$ cat src/rtl/multicycle_control_fsm_pkg.sv
// Shared types for the multicycle RV32I sequencer: state encoding, opcodes,
// datapath select encodings and the per-state Moore control word.
package multicycle_control_fsm_pkg;

    typedef enum logic [3:0] {
        S_FETCH   = 4'd0,
        S_DECODE  = 4'd1,
        S_MEMADR  = 4'd2,
        S_MEMREAD = 4'd3,
        S_MEMWB   = 4'd4,
        S_MEMWR   = 4'd5,
        S_EXECR   = 4'd6,
        S_EXECI   = 4'd7,
        S_ALUWB   = 4'd8,
        S_BEQ     = 4'd9,
        S_JAL     = 4'd10,
        S_TRAP    = 4'd11
    } state_t;

    localparam logic [6:0] OP_LOAD   = 7'b0000011;
    localparam logic [6:0] OP_STORE  = 7'b0100011;
    localparam logic [6:0] OP_RTYPE  = 7'b0110011;
    localparam logic [6:0] OP_ITYPE  = 7'b0010011;
    localparam logic [6:0] OP_BRANCH = 7'b1100011;
    localparam logic [6:0] OP_JAL    = 7'b1101111;

    typedef enum logic [1:0] {
        ALUOP_ADD  = 2'b00,
        ALUOP_SUB  = 2'b01,
        ALUOP_FUNC = 2'b10
    } alu_op_t;

    typedef enum logic [1:0] {
        RES_ALUOUT = 2'b00,
        RES_RDATA  = 2'b01,
        RES_ALURES = 2'b10
    } result_src_t;

    typedef enum logic [1:0] {
        SRCA_PC    = 2'b00,
        SRCA_OLDPC = 2'b01,
        SRCA_RS1   = 2'b10
    } src_a_t;

    typedef enum logic [1:0] {
        SRCB_RS2  = 2'b00,
        SRCB_IMM  = 2'b01,
        SRCB_FOUR = 2'b10
    } src_b_t;

    typedef enum logic [1:0] {
        IMM_I = 2'b00,
        IMM_S = 2'b01,
        IMM_B = 2'b10,
        IMM_J = 2'b11
    } imm_src_t;

    // fetch: IRWrite/PCUpdate armed, but only fire once memory reports ready
    typedef struct packed {
        logic        mem_req;
        logic        adr_src;
        logic        mem_write;
        logic        fetch;
        logic        pc_update;
        logic        reg_write;
        logic        branch;
        result_src_t result_src;
        src_a_t      src_a;
        src_b_t      src_b;
        alu_op_t     alu_op;
    } ctrl_t;

    function automatic ctrl_t state_ctrl(input state_t s);
        ctrl_t c;
        c = '0;
        case (s)
            S_FETCH: begin
                c.mem_req    = 1'b1;
                c.fetch      = 1'b1;
                c.src_b      = SRCB_FOUR;
                c.result_src = RES_ALURES;
            end
            S_DECODE: begin
                c.src_a = SRCA_OLDPC;
                c.src_b = SRCB_IMM;
            end
            S_MEMADR: begin
                c.src_a = SRCA_RS1;
                c.src_b = SRCB_IMM;
            end
            S_MEMREAD: begin
                c.mem_req = 1'b1;
                c.adr_src = 1'b1;
            end
            S_MEMWB: begin
                c.result_src = RES_RDATA;
                c.reg_write  = 1'b1;
            end
            S_MEMWR: begin
                c.mem_req   = 1'b1;
                c.adr_src   = 1'b1;
                c.mem_write = 1'b1;
            end
            S_EXECR: begin
                c.src_a  = SRCA_RS1;
                c.src_b  = SRCB_RS2;
                c.alu_op = ALUOP_FUNC;
            end
            S_EXECI: begin
                c.src_a  = SRCA_RS1;
                c.src_b  = SRCB_IMM;
                c.alu_op = ALUOP_FUNC;
            end
            S_ALUWB: begin
                c.result_src = RES_ALUOUT;
                c.reg_write  = 1'b1;
            end
            S_BEQ: begin
                c.src_a  = SRCA_RS1;
                c.src_b  = SRCB_RS2;
                c.alu_op = ALUOP_SUB;
                c.branch = 1'b1;
            end
            S_JAL: begin
                c.src_a     = SRCA_OLDPC;
                c.src_b     = SRCB_FOUR;
                c.pc_update = 1'b1;
            end
            default: c = '0;
        endcase
        return c;
    endfunction

    function automatic imm_src_t imm_src_for(input logic [6:0] op);
        case (op)
            OP_STORE:  return IMM_S;
            OP_BRANCH: return IMM_B;
            OP_JAL:    return IMM_J;
            default:   return IMM_I;
        endcase
    endfunction

endpackage

$ cat src/rtl/alu_decoder.sv
// ALU operation decode from ALUOp and instruction function fields.
module alu_decoder (
    input  logic       opb5,
    input  logic [2:0] funct3,
    input  logic       funct7b5,
    input  logic [1:0] ALUOp,
    output logic [2:0] ALUControl
);
    always_comb begin
        ALUControl = 3'b000;
        case (ALUOp)
            2'b00: ALUControl = 3'b000;
            2'b01: ALUControl = 3'b001;
            default: begin
                case (funct3)
                    // sub only for R-type with funct7[5]; addi never subtracts
                    3'b000:  ALUControl = (opb5 & funct7b5) ? 3'b001 : 3'b000;
                    3'b010:  ALUControl = 3'b101;
                    3'b110:  ALUControl = 3'b011;
                    3'b111:  ALUControl = 3'b010;
                    default: ALUControl = 3'b000;
                endcase
            end
        endcase
    end
endmodule

$ cat src/rtl/multicycle_control_fsm.sv
// Moore sequencer stepping one RV32I instruction through fetch/decode/execute/
// memory/writeback, stalling on the unified memory's ready handshake.
module multicycle_control_fsm
    import multicycle_control_fsm_pkg::*;
(
    input  logic       clk,
    input  logic       rst_n,
    input  logic [6:0] op,
    input  logic [2:0] func3,
    input  logic       func7,
    input  logic       zero,
    input  logic       mem_ready,
    output logic       mem_req,
    output logic       AdrSrc,
    output logic       MemWrite,
    output logic       IRWrite,
    output logic       PCWrite,
    output logic       RegWrite,
    output logic [1:0] ResultSrc,
    output logic [1:0] ALUSrcA,
    output logic [1:0] ALUSrcB,
    output logic [1:0] ImmSrc,
    output logic [2:0] ALUControl,
    output logic       illegal
);
    state_t r_state;
    state_t w_next;
    ctrl_t  r_ctrl;
    ctrl_t  w_ctrl;
    logic   r_illegal;
    logic   w_fetch_done;

    always_comb begin
        w_next = r_state;
        case (r_state)
            S_FETCH:   w_next = mem_ready ? S_DECODE : S_FETCH;
            S_DECODE: begin
                case (op)
                    OP_LOAD, OP_STORE: w_next = S_MEMADR;
                    OP_RTYPE:          w_next = S_EXECR;
                    OP_ITYPE:          w_next = S_EXECI;
                    OP_BRANCH:         w_next = S_BEQ;
                    OP_JAL:            w_next = S_JAL;
                    default:           w_next = S_TRAP;
                endcase
            end
            S_MEMADR:  w_next = op[5] ? S_MEMWR : S_MEMREAD;
            S_MEMREAD: w_next = mem_ready ? S_MEMWB : S_MEMREAD;
            S_MEMWR:   w_next = mem_ready ? S_FETCH : S_MEMWR;
            S_MEMWB:   w_next = S_FETCH;
            S_EXECR:   w_next = S_ALUWB;
            S_EXECI:   w_next = S_ALUWB;
            S_JAL:     w_next = S_ALUWB;
            S_ALUWB:   w_next = S_FETCH;
            S_BEQ:     w_next = S_FETCH;
            S_TRAP:    w_next = S_TRAP;
            default:   w_next = S_FETCH;
        endcase
    end

    // Control word is registered from the next state so outputs stay Moore
    always_ff @(posedge clk) begin
        if (!rst_n) begin
            r_state   <= S_FETCH;
            r_ctrl    <= state_ctrl(S_FETCH);
            r_illegal <= 1'b0;
        end else begin
            r_state   <= w_next;
            r_ctrl    <= state_ctrl(w_next);
            r_illegal <= r_illegal | (w_next == S_TRAP);
        end
    end

    // Holding reset must kill strobes at once, even mid-MEMWR
    assign w_ctrl       = rst_n ? r_ctrl : state_ctrl(S_FETCH);
    assign w_fetch_done = w_ctrl.fetch & mem_ready;

    assign mem_req   = rst_n & w_ctrl.mem_req;
    assign AdrSrc    = w_ctrl.adr_src;
    assign MemWrite  = rst_n & w_ctrl.mem_write;
    assign IRWrite   = rst_n & w_fetch_done;
    assign PCWrite   = rst_n & (w_fetch_done | w_ctrl.pc_update | (w_ctrl.branch & zero));
    assign RegWrite  = rst_n & w_ctrl.reg_write;
    assign ResultSrc = w_ctrl.result_src;
    assign ALUSrcA   = w_ctrl.src_a;
    assign ALUSrcB   = w_ctrl.src_b;
    assign ImmSrc    = imm_src_for(op);
    assign illegal   = r_illegal;

    alu_decoder u_alu_decoder (
        .opb5       (op[5]),
        .funct3     (func3),
        .funct7b5   (func7),
        .ALUOp      (w_ctrl.alu_op),
        .ALUControl (ALUControl)
    );

endmodule
$ cat config.mk
export PLATFORM = asap7
export DESIGN_NAME = multicycle_control_fsm
export DESIGN_NICKNAME = d
export VERILOG_FILES = /design/src/rtl/multicycle_control_fsm_pkg.sv /design/src/rtl/alu_decoder.sv /design/src/rtl/multicycle_control_fsm.sv
export SDC_FILE = /design/constraint.sdc
export NUM_CORES = 1
export LEC_CHECK = 0
export ABC_AREA = 1
export BUFFER_PORTS_ARGS = -buffer_cell BUFx2_ASAP7_75t_R
export CAP_MARGIN = 20
export CORE_MARGIN = 1.5
export CORE_UTILIZATION = 50
export CORNER = TC
export DETAILED_ROUTE_END_ITERATION = 8
export PLACE_DENSITY = 0.78
export REMOVE_ABC_BUFFERS = 1
export SLEW_MARGIN = 10
export SYNTH_ARGS = -nofsm -noshare
export SYNTH_HDL_FRONTEND = slang
export SYNTH_SLANG_ARGS = --single-unit
$ cat constraint.sdc
# times in ps, capacitances in fF
create_clock -name clk -period 580 [get_ports clk]
set_clock_uncertainty 20 [all_clocks]
set_input_delay 116 -clock clk [delete_from_list [all_inputs] [get_ports clk]]
set_output_delay 116 -clock clk [all_outputs]
set_load 0.5 [all_outputs]
======== After elaboration in Yosys (flattened, before gate mapping) ========
Cells that the tools add are included.
operators by class
  eq/ne operators ......................... 29
  mux-type cells .......................... 22
  bitwise logic cells ..................... 11
  reductions and logical operators ........ 14
operators by type and width
  kind                count
  $eq 4x3->1 const B  7
  $pmux 4 s7          1
  $eq 4x4->1 const B  6
  $pmux 4 s5          1
  $eq 4x2->1 const B  4
  $pmux 2 s2          4
  $mux 15             1
  $eq 7x6->1 const B  2
  $eq 7x7->1 const B  2
  $pmux 3 s4          1
  $reduce_or 2->1     6
  $mux 1              9
  $mux 3              3
  $reduce_or 3->1     3
  $and 1x1->1         8
  $eq 4x1->1 const B  2
  $logic_not 4->1     2
  $eq 7x2->1 const B  1
  $eq 7x5->1 const B  1
  $eq 3x3->1 const B  2
  $pmux 2 s3          1
  $pmux 3 s2          1
  $reduce_or 4->1     1
  $eq 3x2->1 const B  1
  4 further kinds     6
storage, ports and cells
  register bits ........................... 20
  input port bits ......................... 15
  word-level logic and storage cells ...... 89

======== Logic depth before layout (Yosys ltp) ========
Gate-level depths: netlist (run 1).
  depth in word-level cells ............... 7
  gate-level depth with buffers ........... 11

======== Cells and area by module ========
A second synthesis (run 1) with hierarchy kept.
unflattened totals
  cell total of the unflattened synthesis .. 147
  area, all modules ....................... 18.692 µm²
by module, submodules not included
  module                  instances  cells an instance  area each (µm²)  sequential area each (µm²)
  multicycle_control_fsm  1          137                17.715           5.540
  alu_decoder             1          10                 0.977            0.000

======== Least setup slack after synthesis (run 1) ========
Ideal clock, no wire load.
  path kind ............................... in2out
  start ................................... input port op[2]
  end ..................................... output port ImmSrc[0]
  arrival ................................. 199.0 ps
  path slack .............................. 245.0 ps
  stages on the path ...................... 5
  path buffers ............................ 0
  cell sequence ........................... INVx2 > NAND2x2 > NOR3x1 > INVx1 > OAI21x1
between the ends
  longest elaborated chain between the ends .. 2
  elaborated cells on any way between the ends .. 4
  those cells by class .................... eq/ne (3); mux (1)
ends and longest elaborated chain
  element                                   line                               text
  from (decl)                               multicycle_control_fsm.sv:8        input logic [6:0] op,
  $eq 7x7->1 or $eq 7x6->1 (tied branches)  multicycle_control_fsm_pkg.sv:135  case (op)
  $pmux 2 s3 (*)                            multicycle_control_fsm_pkg.sv:135
  to (decl)                                 multicycle_control_fsm.sv:22       output logic [1:0] ImmSrc,
Every way passes the cells marked *; elsewhere a longest branch is shown, timed or not.

======== Worst setup path in the final report (run 1) ========
  start ................................... input port rst_n
  end ..................................... output port ALUControl[0]
between the ends
  longest elaborated chain between the ends .. 3
  elaborated cells on any way between the ends .. 4
  those cells by class .................... eq/ne (1); mux (2); reduce/logical (1)
ends and longest elaborated chain
  element                                        line                          text
  from (decl)                                    multicycle_control_fsm.sv:7   input logic rst_n,
  $mux 15 (*)                                    multicycle_control_fsm.sv:75  assign w_ctrl = rst_n ? r_ctrl : state_ctrl(S_FETCH);
  $eq 2x1->1 or $logic_not 2->1 (tied branches)  alu_decoder.sv:11             case (ALUOp)
  $pmux 3 s2 (*)                                 alu_decoder.sv:11
  to (decl)                                      multicycle_control_fsm.sv:23  output logic [2:0] ALUControl,
Marked as above.

==> results of run 1 <==
-- cell usage in the layout, fill, tap and decap left out, types with 3 or more instances in the layout --
master and instances:
AND2x2 4, AND3x1 4, AOI21x1 7, BUFx2 36, DFFHQNx1 19, INVx1 20, INVx2 5, NAND2x1 20
NAND2x2 8, NAND3x1 3, NOR2x1 23, NOR2x2 5, NOR3x1 7, OA21x2 4, OAI21x1 6
-- sequential cells by signal, summed over array words and instances (netlist names) --
name / count
illegal: 1
r_ctrl: 14
r_state: 4
-- worst paths after layout --
kind                            slack, ps             to
worst max-delay path                  140  ALUControl[0]
worst max register to register        286      r_ctrl[3]
worst min register to register         44        illegal
worst min-delay path                   44        illegal
-- worst max-delay path, cell delays in order --
cell and delay [ps]:
BUFx2 31, INVx1 67, NOR2x1 34, AO22x1 34
BUFx2 19
-- report_power, final --
group | leakage (uW) | internal, uW | switching [uW] | total (uW)
clock network | 0.000273 | 7.05 | 11.5 | 18.5
logic | 0.0134 | 33.2 | 57.2 | 90.4
registers | 0.00422 | 57.3 | 8.89 | 66.2
-- per-layer routing --
layer	share of wire	up-vias
M1	-	518
M2	0.38	630
M3	0.49	48
M4	0.063	20
M5	0.069	0
M6	0	0
M7	0	-
-- per-stage QoR --
| step | cells | utilization | power (uW) |
|---|---|---|---|
| floorplan | 144 | - | 145 |
| global placement | 219 | 0.634 | 158 |
| detailed placement | 219 | 0.634 | 160 |
| CTS | 223 | 0.643 | 177 |
| global route | 223 | 0.643 | 182 |
| finish | 223 | 0.643 | 175 |
-- final cells by class --
type                    instances  area, um^2  area share
well taps                      42        1.22      0.0561
repair buffers                 33        2.42       0.111
inverters                      26        1.24      0.0567
clock buffers                   4       0.292      0.0134
multi-input cells              99        11.1       0.509
flip-flops and latches         19        5.54       0.254
-- cells by family after synthesis --
logic type,count (synthesis),share of synthesized area
AO/OA/AOI/OAI,21,0.128
flip-flops,19,0.303
buffers and inverters,30,0.0878
AND/OR/NAND/NOR,78,0.480
==> flow_metrics.py, run 1 <==
metrics = {
    "outcome": {
        "status": "finished clean",
    },
    "yosys": {
        "async_reset_ff_frac": 0,
        "syn_area_per_cell_um2": 0.123,
        "yosys_register_bits": 19,
        "synth_commonest_cells": "NOR2x1, INVx1, NAND2x1",
        "ys_types": 23,
        "netlist.top_cell.by_area": "DFFHQNx1",
        "ys.warnings.count": 1,
        "seq_area_frac_synth": 0.303,
        "netlist_area_um2": 18.3,
        "synth_area_leaders": "DFFHQNx1, NOR2x1, NAND2x1, NAND2x2, NOR3x1",
        "ys.flop_type": "DFFHQNx1",
        "synth.most_common_cell": "NOR2x1",
        "synthCells": 148,
        "synth_top_area_share": 0.303,
    },
    "sta": {
        "slew_headroom": 0.618,
        "finalSetupTns_ps": 0,
        "period_share": 0.758,
        "tightest_slew_ps": 122,
        "finalMaxSlewViolations": 0,
        "layout_setup_ws_ps": 140,
        "fmax_ghz": 2.28,
        "setup_viol": 0,
        "grt_setup_unrepaired": "false",
        "finalHoldViolCount": 0,
        "period_needed_ps": 440,
        "timing.hold.ws_ps": 43.5,
    },
    "finish": {
        "fill_cells": 191,
        "design_area_um2": 21.8,
        "area_delta_synth_final_pct": 19.6,
        "final_nets": 197,
        "drive_above_1_share": 0.370,
        "n_antenna_cell": 0,
    },
    "global_routing": {
        "grtUsagem4": 0.0217,
        "use_m3": 0.106,
        "grt_max_degree": 13,
        "grt_usage": 0.0489,
        "grtUsagem2": 0.0914,
        "globalRoute.busiestLayer": "M3",
        "overflow": 0,
        "grt_pass1_vias": 1217,
        "grt_first_pass_wirelength_um": 510,
    },
    "run": {
        "maxCapViolCount": 0,
    },
    "drt": {
        "drc_errors": 0,
        "wl_m4_um": 19,
        "via_per_inst": 5.45,
        "vias": 1216,
        "routed_wirelength_um": 303,
        "dr.pass1.iters": 2,
        "wl_per_cell_um": 1.36,
        "wl_m3_um": 147,
        "ant_nets": 0,
        "wl_m2_um": 115,
        "drt_iter0_markers": 12,
    },
    "clock_tree": {
        "cts_tree": "done",
        "cts_setup_buffers": 0,
        "cts_hold_buf": 0,
        "cts_buffers": 3,
        "tritoncts_num_sinks": 19,
        "h-tree-depth": 1,
        "ctsResizeCount": 0,
        "root_buffer": "BUFx2",
        "clkTransAtPathRegs_ps": 32,
        "clkLatencyLatePin_ps": 46,
        "clk_path_buf_depth": 2,
    },
    "min_path": {
        "holdCritStartpoint": "illegal",
        "hold_path.class": "flop to flop",
        "holdPathStages": 3,
    },
    "place": {
        "place_hpwl_um": 274,
        "dpl_cell_area_um2": 21.5,
        "gp_congestion": 0.491,
        "place_ws_ps": 138,
        "port_buffers": 32,
    },
    "critical_path": {
        "cp-end-kind": "primary output",
        "ff2ff_path_depth": 9,
        "cp-start-kind": "primary input",
        "crit_required_ps": 444,
        "reg2reg_from": "r_state[1]",
        "cp_max_fo": 12,
        "startpoint": "rst_n",
        "arrival_ps": 304,
        "critPathKind": "primary input to primary output",
    },
    "die": {
        "dieWidth_um": 9.04,
        "std_cell_rows": 21,
        "die_area_um2": 81.8,
        "pin_count": 33,
        "coreArea_um2": 34.0,
        "start_util": 0.538,
        "chipHeight_um": 9.04,
    },
    "pwr": {
        "powerDensity_nw_per_um2": 8020,
        "ir_drop_mv": 2.56,
        "p_leak_uw": 0.0179,
    },
}
Power figures use the tool's default switching activity.
==> inputs of run 2 (changes only) <==
==> constraint.sdc (replaced) <==
# times in ps, capacitances in fF
create_clock -name clk -period 440 [get_ports clk]
set_clock_uncertainty 20 [all_clocks]
set_input_delay 88 -clock clk [delete_from_list [all_inputs] [get_ports clk]]
set_output_delay 88 -clock clk [all_outputs]
set_load 0.5 [all_outputs]
==> run 2 against run 1 <==
Net effect:
- die area is the same
- critical path depth is the same
- worst hold slack gained 0.26 ps
- sequential share of layout area shrank 0.10 points
- global-route usage shrank 0.16 points
- sequential power grew 32%
- critical path type unchanged
- largest power group unchanged
==> flow_metrics.py, run 2 (synthesis gave the netlist of run 1 again) <==
metrics = {
    "critical_path": {
        "cp-start-kind": "primary input",
        "critPathKind": "primary input to primary output",
        "reg2reg_slack_ps": 148,
        "cp_max_fo": 11,
        "arrival_ps": 257,
        "crit_required_ps": 332,
        "cp-end-kind": "primary output",
    },
    "finish": {
        "utilization": 0.645,
        "mostFrequentLayoutCells": "BUFx2, NOR2x1, INVx1, NAND2x1, DFFHQNx1",
        "drive_above_1_share": 0.374,
        "largest_reg_flops": 14,
        "regMostFlops": "r_ctrl",
        "n_antenna_cell": 0,
        "layout_commonest_cell": "BUFx2",
        "final_nets": 198,
        "area_delta_synth_final_pct": 20.0,
    },
    "drt": {
        "wl_per_cell_um": 1.32,
        "vias": 1198,
        "ant_nets": 0,
        "routed_wirelength_um": 295,
        "wl_m3_um": 143,
        "wl_m4_um": 18,
        "drc_errors": 0,
        "drt_iter0_markers": 20,
        "wl_m2_um": 110,
        "dr.pass1.iters": 2,
        "via_per_inst": 5.35,
    },
    "sta": {
        "finalSetupTns_ps": 0,
        "finalMaxSlewViolations": 0,
        "fmax_ghz": 2.74,
        "slew_headroom": 0.715,
        "grt_setup_unrepaired": "false",
        "period_share": 0.829,
        "layout_setup_ws_ps": 75.3,
        "finalHoldViolCount": 0,
        "tightest_slew_ps": 91.2,
        "period_needed_ps": 365,
        "setup_viol": 0,
    },
    "die": {
        "chipHeight_um": 9.04,
        "pin_count": 33,
        "std_cell_rows": 21,
        "coreArea_um2": 34.0,
        "start_util": 0.538,
        "die_area_um2": 81.8,
        "dieWidth_um": 9.04,
    },
    "pwr": {
        "totalPowerFinal_uw": 230,
        "powerDensity_nw_per_um2": 10500,
        "p_leak_uw": 0.0180,
        "ir_drop_mv": 3.19,
    },
    "global_routing": {
        "grt_max_degree": 12,
        "grt_first_pass_wirelength_um": 505,
        "overflow": 0,
        "grt_usage": 0.0473,
        "grt_pass1_vias": 1217,
    },
    "place": {
        "place_hpwl_um": 270,
        "place_ws_ps": 74.0,
        "port_buffers": 32,
        "gp_congestion": 0.503,
    },
    "run": {
        "maxCapViolCount": 0,
    },
    "clock_tree": {
        "cts_tree": "done",
        "cts_hold_buf": 0,
        "tritoncts_num_sinks": 19,
        "ctsResizeCount": 0,
        "clkTransAtPathRegs_ps": 31,
        "h-tree-depth": 1,
        "cts_setup_buffers": 0,
        "clk_path_buf_depth": 2,
        "clkLatencyLatePin_ps": 45,
        "root_buffer": "BUFx2",
        "cts_buffers": 3,
    },
    "outcome": {
        "status": "finished clean",
    },
    "min_path": {
        "hold_path.class": "flop to flop",
    },
}
==> run 2: cell types whose count changed in the layout (fill, tap and decap cells not counted) <==
cell | before | now
BUFx3 | 1 | 2
==> run 2: power breakdown <==
| part | switching (uW) | internal (uW) | total [uW] |
|---|---|---|---|
| Clock | 14.5 | 9.29 | 23.8 |
| Combinational | 75.2 | 44.0 | 119 |
| Sequential | 11.4 | 75.6 | 87.1 |
==> run 2: metrics by stage <==
stage          instances  hold slack, ps  instance area [um^2]
2_1_floorplan        144            42.6                  17.9
3_3_place_gp         220            43.6                  21.6
3_5_place_dp         220            44.8                  21.6
4_1_cts              224            44.3                  21.9
5_1_grt              224            47.1                  21.9
6_report             224            43.8                  21.9
==> run 2: area by class of cell <==
| type | count | area, um^2 |
|---|---|---|
| Clock buffer | 4 | 0.292 |
| Fill cell | 188 | 12.1 |
| Inverter | 26 | 1.24 |
| Multi-Input combinational cell | 99 | 11.1 |
| Sequential cell | 19 | 5.54 |
| Tap cell | 42 | 1.22 |
| Timing Repair Buffer | 34 | 2.51 |
==> run 2: routing by layer <==
metal | global-route usage | vias up | share of wire
M2 | 0.0955 | 607 | 0.37
M7 | 0 | - | 0
M1 | - | 520 | -
M5 | 0.0204 | 0 | 0.075
M6 | 0 | 0 | 0
M4 | 0.0181 | 22 | 0.061
M3 | 0.0967 | 49 | 0.48
==> run 2: critical path: stages <==
cell and delay [ps]:
BUFx2 31, INVx1 54, NOR2x1 30, AO22x1 32
BUFx2 19
==> run 2: path summary, 6_finish.rpt <==
check	startpoint	endpoint	depth (start not counted)
worst max register to register	r_state[1]	r_ctrl[3]	7
worst min register to register	illegal	illegal	3
worst min-delay path	illegal	illegal	3
worst max-delay path	rst_n	ALUControl[0]	5
==> inputs of run 3 (changes only) <==
--- a/config.mk
+++ b/config.mk
@@ -5,14 +5,14 @@
 export SDC_FILE = /design/constraint.sdc
 export NUM_CORES = 1
 export LEC_CHECK = 0
-export ABC_AREA = 1
+export ABC_AREA = 0
 export BUFFER_PORTS_ARGS = -buffer_cell BUFx2_ASAP7_75t_R
 export CAP_MARGIN = 20
 export CORE_MARGIN = 1.5
 export CORE_UTILIZATION = 50
 export CORNER = TC
 export DETAILED_ROUTE_END_ITERATION = 8
-export PLACE_DENSITY = 0.78
+export PLACE_DENSITY = 0.79
 export REMOVE_ABC_BUFFERS = 1
 export SLEW_MARGIN = 10
 export SYNTH_ARGS = -nofsm -noshare
==> constraint.sdc (replaced) <==
# times in ps, capacitances in fF
create_clock -name clk -period 360 [get_ports clk]
set_clock_uncertainty 20 [all_clocks]
set_input_delay 72 -clock clk [delete_from_list [all_inputs] [get_ports clk]]
set_output_delay 72 -clock clk [all_outputs]
set_load 0.5 [all_outputs]
==> run 3 against run 2 <==
Net effect:
- via count grew 4.7%
- final cell count shrank 8.9%
- combinational power grew 6%
- critical path type is now flop to flop
==> flow_metrics.py, run 3 <==
metrics = {
    "clock_tree": {
        "cts_buffers": 3,
        "tritoncts_num_sinks": 19,
        "h-tree-depth": 1,
        "cts_setup_buffers": 0,
        "cts_hold_buf": 0,
        "clk_path_buf_depth": 2,
        "cts_tree": "done",
        "ctsResizeCount": 0,
        "clkLatencyLatePin_ps": 45,
        "clkTransAtPathRegs_ps": 32,
        "root_buffer": "BUFx2",
    },
    "critical_path": {
        "arrival_ps": 328,
        "crit_path_cell_trace": "AND3x1, AND2x2, AO221x1, BUFx3, AND3x1, OA21x2",
        "crit_buf_inv": 1,
        "critPathKind": "flop to flop",
        "cp-start-kind": "flop",
        "crit_required_ps": 373,
        "critPathMaxStageDelay_ps": 73,
        "path_delay_family": "simple AND/OR/NAND/NOR gates",
        "crit_path_frequent_cell": "AND3x1",
        "cp_max_fo": 6,
        "cp_slowest_cell": "DFFHQNx1",
        "cp-end-kind": "flop",
    },
    "yosys": {
        "netlist_area_um2": 15.8,
        "synth_compound_area_frac": 0.176,
        "yosys_register_bits": 19,
        "seq_area_frac_synth": 0.351,
        "synth_xor_area_frac": 0.0102,
        "synth_commonest_cells": "DFFHQNx1, INVx1, NOR2x1",
        "synth_comb_area_leader": "simple AND/OR/NAND/NOR gates",
        "async_reset_ff_frac": 0,
        "ys.warnings.count": 1,
        "synth_area_leaders": "DFFHQNx1, NOR2x1, AND4x1, AND2x2, AND3x1",
        "synthSimpleGateAreaFrac": 0.390,
        "syn_area_per_cell_um2": 0.121,
        "synthAdderAreaFrac": 0,
        "synthCells": 131,
        "netlist.top_cell.by_area": "DFFHQNx1",
        "synth.most_common_cell": "DFFHQNx1",
        "synth_top_area_share": 0.351,
        "ys_types": 29,
        "ys.flop_type": "DFFHQNx1",
    },
    "sta": {
        "finalHoldViolCount": 0,
        "fmax_ghz": 3.18,
        "tightest_slew_ps": 126,
        "setup_viol": 0,
        "finalMaxSlewViolations": 0,
        "grt_setup_unrepaired": "false",
        "period_needed_ps": 315,
        "finalSetupTns_ps": 0,
        "slew_headroom": 0.607,
        "period_share": 0.875,
    },
    "finish": {
        "largest_reg_flops": 14,
        "area_delta_synth_final_pct": 22.6,
        "n_antenna_cell": 0,
        "mostFrequentLayoutCells": "BUFx2, DFFHQNx1, INVx1, NOR2x1, AND4x1",
        "design_area_um2": 19.4,
        "regMostFlops": "r_ctrl",
        "final_nets": 180,
        "drive_above_1_share": 0.384,
        "layout_commonest_cell": "BUFx2",
    },
    "drt": {
        "wl_per_cell_um": 1.50,
        "wl_m2_um": 105,
        "drc_errors": 0,
        "dr.pass1.iters": 4,
        "drt_iter0_markers": 18,
        "via_per_inst": 6.15,
        "wl_m3_um": 142,
        "wl_m4_um": 32,
        "ant_nets": 0,
        "vias": 1254,
        "routed_wirelength_um": 306,
    },
    "place": {
        "gp_congestion": 0.477,
        "port_buffers": 32,
        "place_hpwl_um": 264,
        "dpl_cell_area_um2": 19.1,
    },
    "min_path": {
        "hold_path.class": "primary input to flop",
    },
    "global_routing": {
        "grt_pass1_vias": 1169,
        "overflow": 0,
        "grt_usage": 0.0506,
        "grt_max_degree": 14,
        "grt_first_pass_wirelength_um": 505,
    },
    "pwr": {
        "ir_drop_mv": 7.17,
        "p_leak_uw": 0.0167,
        "powerDensity_nw_per_um2": 13200,
        "p_clk_frac": 0.114,
        "p_int_uw": 160,
        "p_comb_frac": 0.491,
        "switchingPower_uw": 95.3,
        "switching_share": 0.373,
        "seqPwrFrac": 0.395,
    },
    "die": {
        "die_area_um2": 74.3,
        "start_util": 0.526,
        "chipHeight_um": 8.62,
        "dieWidth_um": 8.62,
        "std_cell_rows": 20,
        "coreArea_um2": 30.0,
        "pin_count": 33,
    },
    "outcome": {
        "status": "finished clean",
    },
    "run": {
        "maxCapViolCount": 0,
    },
}
[run 3: final timing paths]
check / start / endpoint / slack [ps] / cells past startpoint
worst max-delay path: r_state[3] / r_ctrl[5] / 45 / 6
worst min-delay path: mem_ready / r_ctrl[6] / 35 / 2
worst max register to register: r_state[3] / r_ctrl[5] / 45 / 6
worst min register to register: illegal / illegal / 47 / 2
[run 3: power groups by stage]
stage                     clock (uW)  combinational, uW  sequential [uW]
after floorplan                    0               99.6              103
after global placement             0                124              104
after detailed placement           0                125              104
after CTS                       29.3                126              101
after global routing            31.4                132              102
final                           29.2                126              101
[run 3: cell type report]
| cell class | instances | area (um^2) |
|---|---|---|
| Multi-Input combinational cell | 91 | 9.10 |
| Tap cell | 40 | 1.17 |
| Timing Repair Buffer | 35 | 2.60 |
| Fill cell | 166 | 10.7 |
| Inverter | 15 | 0.671 |
| Clock buffer | 4 | 0.292 |
| Sequential cell | 19 | 5.54 |
[run 3: cells by family (layout without fill, tap and decap cells)]
family | count (synthesis) | after routing
AOI/OAI and AO/OA | 26 | 26
xor gates and xnor gates | 1 | 1
buffers and inverters | 21 | 54
DFF | 19 | 19
and+or+nand+nor | 64 | 64
[run 3: per-layer routing]
metal,global-route usage,up-vias,part of all wire
M1,-,525,-
M2,0.0987,616,0.34
M3,0.0988,85,0.46
M4,0.0220,28,0.10
M5,0.0289,0,0.082
M6,0,0,0
M7,0,-,0
[run 3: through the flow]
| step | worst slack, ps | hold slack [ps] | power (uW) | utilization | instances |
|---|---|---|---|---|---|
| 3_5_place_dp | 17.0 | 47.7 | 230 | 0.635 | 200 |
| 2_1_floorplan | 56.0 | 44.8 | 203 | - | 125 |
| 6_report | 45.2 | 34.6 | 256 | 0.645 | 204 |
| 3_3_place_gp | 24.4 | 46.2 | 228 | 0.635 | 200 |
| 4_1_cts | 46.3 | 33.4 | 256 | 0.645 | 204 |
| 5_1_grt | 37.9 | 32.5 | 265 | 0.645 | 204 |
